$ cat src/rtl/mem_port_arbiter.sv
// mem_port_arbiter: shares the data-memory/MMIO port between the CPU
// load/store path and a debug/loader requester that issues word bursts.
// The CPU owns the port except during BURST beats, when cpu_stall tells
// the CPU to hold its instruction.
// Optional feature: define MEM_ARB_STARVE_GUARD_EN to force a CPU slot
// after STARVE_LIMIT consecutive stalled beats inside a burst. That
// parameter only exists when the macro is defined.
module mem_port_arbiter #(
  parameter int MAX_LEN = 16
`ifdef MEM_ARB_STARVE_GUARD_EN
  ,
  parameter int STARVE_LIMIT = 8
`endif
) (
  input  logic        clk,
  input  logic        rst,
  input  logic        cpu_load,
  input  logic        cpu_store,
  input  logic [2:0]  cpu_access,
  input  logic [31:0] cpu_addr,
  input  logic [31:0] cpu_wdata,
  output logic [31:0] cpu_rdata,
  output logic        cpu_stall,
  input  logic        dbg_req,
  input  logic        dbg_we,
  input  logic [31:0] dbg_addr,
  input  logic [7:0]  dbg_len,
  input  logic [31:0] dbg_wdata,
  output logic        dbg_gnt,
  output logic        dbg_valid,
  output logic [31:0] dbg_rdata,
  output logic        dbg_done,
  output logic        mem_load,
  output logic        mem_store,
  output logic [2:0]  mem_access,
  output logic [31:0] mem_addr,
  output logic [31:0] mem_wdata,
  input  logic [31:0] mem_rdata
);

  typedef enum logic [1:0] {
    S_IDLE  = 2'd0,
    S_BURST = 2'd1,
    S_DONE  = 2'd2
  } state_t;

  localparam logic [7:0] MAX_LEN_C = 8'(MAX_LEN);

  state_t      state_q, state_d;
  logic        we_q, we_d;
  logic [31:0] addr_q, addr_d;
  logic [7:0]  cnt_q, cnt_d;
  logic        gnt_q, gnt_d;
  logic        done_q, done_d;

  logic [7:0]  eff_len_s;
  logic        cpu_req_s;
  logic        slot_s;
  logic        own_dbg_s;

  assign cpu_req_s = cpu_load | cpu_store;

`ifdef MEM_ARB_STARVE_GUARD_EN
  localparam logic [7:0] STARVE_C = 8'(STARVE_LIMIT);

  logic [7:0] starve_q, starve_d;

  // A burst cycle becomes a CPU slot once enough stalled beats have piled up.
  assign slot_s = (state_q == S_BURST) && (starve_q >= STARVE_C);

  // Starve counter: counts consecutive stalled beats, clears on slot or idle CPU.
  always_comb begin
    starve_d = starve_q;
    if (state_q != S_BURST) begin
      starve_d = 8'd0;
    end else if (slot_s) begin
      starve_d = 8'd0;
    end else if (cpu_req_s) begin
      starve_d = starve_q + 8'd1;
    end else begin
      starve_d = 8'd0;
    end
  end

  // Starve counter register.
  always_ff @(posedge clk) begin
    if (rst) begin
      starve_q <= 8'd0;
    end else begin
      starve_q <= starve_d;
    end
  end
`else
  assign slot_s = 1'b0;
`endif

  // Effective burst length: zero means one beat, anything above MAX_LEN is clamped.
  always_comb begin
    eff_len_s = dbg_len;
    if (dbg_len == 8'd0) begin
      eff_len_s = 8'd1;
    end else if (dbg_len > MAX_LEN_C) begin
      eff_len_s = MAX_LEN_C;
    end else begin
      eff_len_s = dbg_len;
    end
  end

  // A debug beat executes only in BURST, outside forced CPU slots and reset.
  assign own_dbg_s = (state_q == S_BURST) && !slot_s && !rst;

  // Next-state logic for the arbitration FSM and the burst address/count.
  always_comb begin
    state_d = state_q;
    we_d    = we_q;
    addr_d  = addr_q;
    cnt_d   = cnt_q;
    case (state_q)
      S_IDLE: begin
        if (dbg_req) begin
          we_d    = dbg_we;
          addr_d  = {dbg_addr[31:2], 2'b00};
          cnt_d   = eff_len_s;
          state_d = S_BURST;
        end else begin
          state_d = S_IDLE;
        end
      end
      S_BURST: begin
        if (slot_s) begin
          state_d = S_BURST;
        end else begin
          addr_d = addr_q + 32'd4;
          cnt_d  = cnt_q - 8'd1;
          if (cnt_q == 8'd1) begin
            state_d = S_DONE;
          end else begin
            state_d = S_BURST;
          end
        end
      end
      S_DONE: begin
        state_d = S_IDLE;
      end
      default: begin
        state_d = S_IDLE;
      end
    endcase
    gnt_d  = (state_d == S_BURST);
    done_d = (state_d == S_DONE);
  end

  // FSM state, burst context and registered grant/done outputs.
  always_ff @(posedge clk) begin
    if (rst) begin
      state_q <= S_IDLE;
      we_q    <= 1'b0;
      addr_q  <= 32'd0;
      cnt_q   <= 8'd0;
      gnt_q   <= 1'b0;
      done_q  <= 1'b0;
    end else begin
      state_q <= state_d;
      we_q    <= we_d;
      addr_q  <= addr_d;
      cnt_q   <= cnt_d;
      gnt_q   <= gnt_d;
      done_q  <= done_d;
    end
  end

  // Port mux: debug beat drives a word access, otherwise the CPU passes through.
  always_comb begin
    mem_access = cpu_access;
    mem_addr   = cpu_addr;
    mem_wdata  = cpu_wdata;
    mem_load   = 1'b0;
    mem_store  = 1'b0;
    if (rst) begin
      mem_load  = 1'b0;
      mem_store = 1'b0;
    end else if (own_dbg_s) begin
      mem_load   = ~we_q;
      mem_store  = we_q;
      mem_access = 3'b010;
      mem_addr   = addr_q;
      mem_wdata  = dbg_wdata;
    end else begin
      mem_load   = cpu_load;
      mem_store  = cpu_store;
      mem_access = cpu_access;
      mem_addr   = cpu_addr;
      mem_wdata  = cpu_wdata;
    end
  end

  assign cpu_stall = own_dbg_s & cpu_req_s;
  assign dbg_valid = own_dbg_s;
  assign dbg_gnt   = gnt_q;
  assign dbg_done  = done_q;
  assign cpu_rdata = mem_rdata;
  assign dbg_rdata = mem_rdata;

endmodule

$ cat config.mk
export PLATFORM = ihp-sg13g2
export DESIGN_NAME = mem_port_arbiter
export DESIGN_NICKNAME = d
export VERILOG_FILES = /design/src/rtl/mem_port_arbiter.sv
export SDC_FILE = /design/constraint.sdc
export NUM_CORES = 1
export LEC_CHECK = 0
export ABC_AREA = 1
export BUFFER_PORTS_ARGS = -buffer_cell sg13g2_buf_2
export CORE_UTILIZATION = 42
export CTS_CLUSTER_SIZE = 6
export DETAILED_ROUTE_END_ITERATION = 8
export PLACE_DENSITY_LB_ADDON = 0.12
export SLEW_MARGIN = 20
export SYNTH_ARGS = -nofsm -noshare
export SYNTH_HDL_FRONTEND = slang
export SYNTH_SLANG_ARGS = --single-unit
$ cat constraint.sdc
create_clock -name clk -period 2.5 [get_ports clk]
set_input_delay 0.5 -clock clk [delete_from_list [all_inputs] [get_ports clk]]
set_output_delay 0.5 -clock clk [all_outputs]
set_load 0.1 [all_outputs]
## Yosys cells after proc, flatten, opt, wreduce, memory -nomap -nowiden

Index checks and enable logic that the tools add are counted.

- Bits in latches: 0
- Logic and storage cells: 43
- Output and inout port bits: 137
- Memories: 0
- RAM bits: 0
- Bits of input ports: 177
- ROM bits: 0
- Register bits after elaboration: 45

- Reductions and logical operators: 7
- Div/mod/pow operators: 0
- Multiplexer cells: 19
- Multiply operators: 0
- Bitwise operators: 3
- Equality and inequality tests: 5
- Shift operators: 0
- Magnitude comparators: 1
- Add/subtract/negate cells: 2

Operator list:

| cell | number |
|---|---|
| two-way mux 32 bit | 5 |
| one-hot mux 32 bit (2 select lines) | 1 |
| adder 32 x 3 -> 32 bit (second input constant) | 1 |
| two-way mux 8 bit | 3 |
| one-hot mux 8 bit (2 select lines) | 1 |
| equality test 8 x 1 -> 1 bit (second input constant) | 1 |
| greater-than comparator 8 x 5 -> 1 bit (second input constant) | 1 |
| logical NOT 8 bit | 1 |
| subtractor 8 x 1 -> 8 bit (second input constant) | 1 |
| two-way mux 3 bit | 2 |
| two-way mux 1 bit | 5 |
| equality test 2 x 1 -> 1 bit (second input constant) | 2 |
| one-hot mux 2 bit (2 select lines) | 1 |
| AND reduction 2 bit | 2 |
| equality test 2 bit (second input constant) | 1 |
| logical NOT 2 bit | 1 |
| two-way mux 2 bit | 1 |
| != test 2 bit (second input constant) | 1 |
| nonzero test 2 bit | 1 |
| AND 1 bit | 1 |
| logical AND 1 bit | 1 |
| logical NOT 1 bit | 1 |
| NOT 1 bit | 1 |
| OR 1 bit | 1 |

## Logic depth before layout (Yosys ltp)

- Depth in word-level cells: 5
- Depth in mapped cells: 14
- Mapped depth without buffers: 14

## Worst setup path before layout

Ideal clock, no wire load.

- Path type: register -> output
- Start point: register, netlist name dbg_gnt
- End point: output port mem_addr[26]
- Stages on the path, launching flop included: 9
- Setup slack: -0.208 ns
- Data arrival time: 2.208 ns
- Required time: 2.000 ns
- Buffers on the path: 3
- Cell sequence: dfrbpq_1 inv_1 nor2_1 inv_1 nor2_1 buf_1 buf_1 buf_1 a21oi_1

RTL lines:

| what | RTL line | text |
|---|---|---|
| end, declared | 36 | `output logic [31:0] mem_addr,` |

==> results_dict.tcl <==
set metrics [dict create \
    fillers 660 \
    hold_slack_ps 323.1 \
    place_ws_ps 252.9 \
    overflow 0 \
    core_area_um2 14170 \
    io_buffers 215 \
    synth.avg_cell_area_um2 12.28 \
    synthCells 505 \
    seqCellArea_um2 2009 \
    place_area_um2 10340 \
    worstSkewPairLatency_ps 230 \
    critPathKind "reg2out" \
    cts_tree "built" \
    min_period_over_period_pct 89.97 \
    netlist.area_leader.share_pct 32.39 \
    hold_class "reg2reg" \
    instances_no_fill 729 \
    wl_per_cell_um 27.33 \
    core.rowCount 31 \
    antenna_found_initial 0 \
    drt-initial-drc-count 210 \
    endpoint_kind "output port" \
    ys_seq_area_share_pct 32.39 \
    initial_utilization_pct 43.75 \
    drv_fanout 0 \
    gp_congestion 0.5302 \
    p_sw_mw 0.7645 \
    power.internal_mw 1.551 \
    max_stage_delay_ps 240 \
    multiInputGateArea_um2 3211 \
    fin_nets 901 \
    fmax_ghz 0.4446 \
    drc 0 \
    leakage_nw 342.8 \
    clockBufferDepth 2 \
    yosysWarnings 1 \
    netlist_top_cells_area "dfrbpq_1, buf_1, mux2_1" \
    switching_share_pct 33.01 \
    slew_headroom_pct 88.39 \
    post-route-cell-area_um2 10540 \
    cp.buffers_inverters 6 \
    die_h_um 156.5 \
    numCtsBuffers 9 \
    synth_area_leader_cell "dfrbpq_1" \
    metal4_length_um 722 \
    area_growth_pct 69.98 \
    routed_via_density 5.508 \
    fin_skew_ps 5.051 \
    die_x_um 156.5 \
    cap_violations 0 \
    worstMarginPinSlew_ps 291.0 \
    routed.top_layer "Metal4" \
    synth_flop_cell "dfrbpq_1" \
    synthDistinctLibCells 32 \
    power_mw 2.316 \
    combPwrFrac_pct 45.1 \
    outcome "complete, no violations" \
    synth_common_cells "buf_1, nor2_1, inv_1, a21oi_1, dfrbpq_1" \
    rsz0062_at_grt "false" \
    n_antenna_cell 0 \
    power.density_nw_per_um2 219.7 \
    cp.arrival_ps 1750 \
    cp.required_ps 2000 \
    setup_tns_ps 0 \
    hold_viol 0 \
    layout_min_cycle_time_ps 2249 \
    critPathLaunchType "flip-flop" \
    h-tree-depth 3 \
    cp_max_fo 8 \
    path_cells "inv_1 > nor2_1 > inv_1 > nor2_1 > buf_8 > buf_1 > buf_1 > mux2_1 > buf_2" \
    drtPass1Iterations 4 \
    yosysMostFrequentCell "buf_1" \
    drive_gt1_share_pct 33.20 \
    path_clk_slew_ps 40 \
    p_seq_share_pct 42.0 \
    vias 4015 \
    clock-sinks 41 \
    pwr-share-clk_pct 12.9 \
    hpwl_mm 17.45 \
    syn-cell-area_um2 6202 \
    track_usage_pct 10.50 \
    grt_start_max_net_pins 9 \
    cpLargestDelayFamily "buffers and inverters" \
    synth-seq-cells 41 \
    slew_viol_final 0 \
    worst_slack_ps 250.6 \
    dp_cells 709 \
    metal3WireLength_mm 8.798 \
    cp_slowest_cell "buf_1" \
    peakVddDrop_v 0.002090 \
    setup_violations 0 \
    ios 314 \
    post-route-util_pct 74.37 \
    tap_cells 0 \
    wirelength_metal2_mm 10.40 \
    dieArea_um2 24500 \
    wirelength_mm 19.92 \
    clock-root-buffer "buf_4" \
    grt_pass1_wl_mm 29.04 \
    ant_nets 0 \
    grt_pass1_vias 3969 \
]
## routing by layer
layer | vias up | track usage (%)
Metal4 | 0 | 0.4481
Metal3 | 137 | 15.89
Metal2 | 1800 | 26.92
Metal5 | - | 0
Metal1 | 2078 | -
## cell usage in the layout (no fill, tap or decap), drive strengths merged, types with 2 or more instances in the layout
| cell type | instances |
|---|---|
| buf | 268 |
| inv | 62 |
| nor2 | 54 |
| a21oi | 44 |
| nand2 | 42 |
| dfrbpq | 41 |
| tiehi | 41 |
| o21ai | 34 |
| mux2 | 34 |
| a22oi | 30 |
| nand3 | 29 |
| nor3 | 12 |
| nor2b | 10 |
| nand4 | 8 |
| nand2b | 5 |
| a221oi | 3 |
| nor4 | 3 |
| nand3b | 2 |
## worst paths after layout
check / start / end / slack [ps] / cells past startpoint
max reg2reg: addr_q[2] / addr_q[31] / 300 / 13
min: we_q / we_q / 320 / 2
max: dbg_gnt / mem_wdata[2] / 250 / 9
min reg2reg: we_q / we_q / 320 / 2
## worst min-delay path: stages, from the launching register on
cell and delay (ps):
dfrbpq_1 190, inv_1 50, a21oi_1 60
## kinds of logic (layout without fill, tap and decap cells)
logic type             Yosys count  in the layout  synth area share (%)
AND/OR/NAND/NOR                169            169                 23.56
buffers and inverters          146            330                 15.83
AO/OA/AOI/OAI                  112            112                 17.66
flip-flops                      41             41                 32.39
multiplexers                    34             34                 9.978
XOR/XNOR                         2              2                0.4682
other                            1             41                0.1170
## power by group through the flow
| stage | logic [mW] | registers [mW] | clock network, mW |
|---|---|---|---|
| 4_1_cts | 1.05 | 0.972 | 0.304 |
| 6_report | 1.04 | 0.973 | 0.300 |
| 5_1_grt | 1.09 | 0.976 | 0.329 |
| 3_3_place_gp | 1.03 | 0.981 | 0 |
| 3_5_place_dp | 1.04 | 0.984 | 0 |
| 2_1_floorplan | 0.722 | 0.981 | 0 |
## registers in the layout, indices dropped and copies added, names as in the netlist
signal   count
cnt_q        8
dbg_gnt      1
we_q         1
addr_q      30
state_q      1
## cell type report
class                   instances  area share [%]
flip-flops and latches         41           19.05
inverters                      55           2.892
clock buffers                   9           1.239
tie cells                      41           2.823
multi-input cells             317           30.46
repair buffers                259           43.17
clock inverters                 7          0.3614
## what timing repair did
action / CTS / global route
hold buffers: 0 / 0
setup endpoints to repair: 0 / 6
setup buffers: 0 / 4
gates resized for setup: 0 / 1
Note: power is estimated with default switching activity, not from simulation.
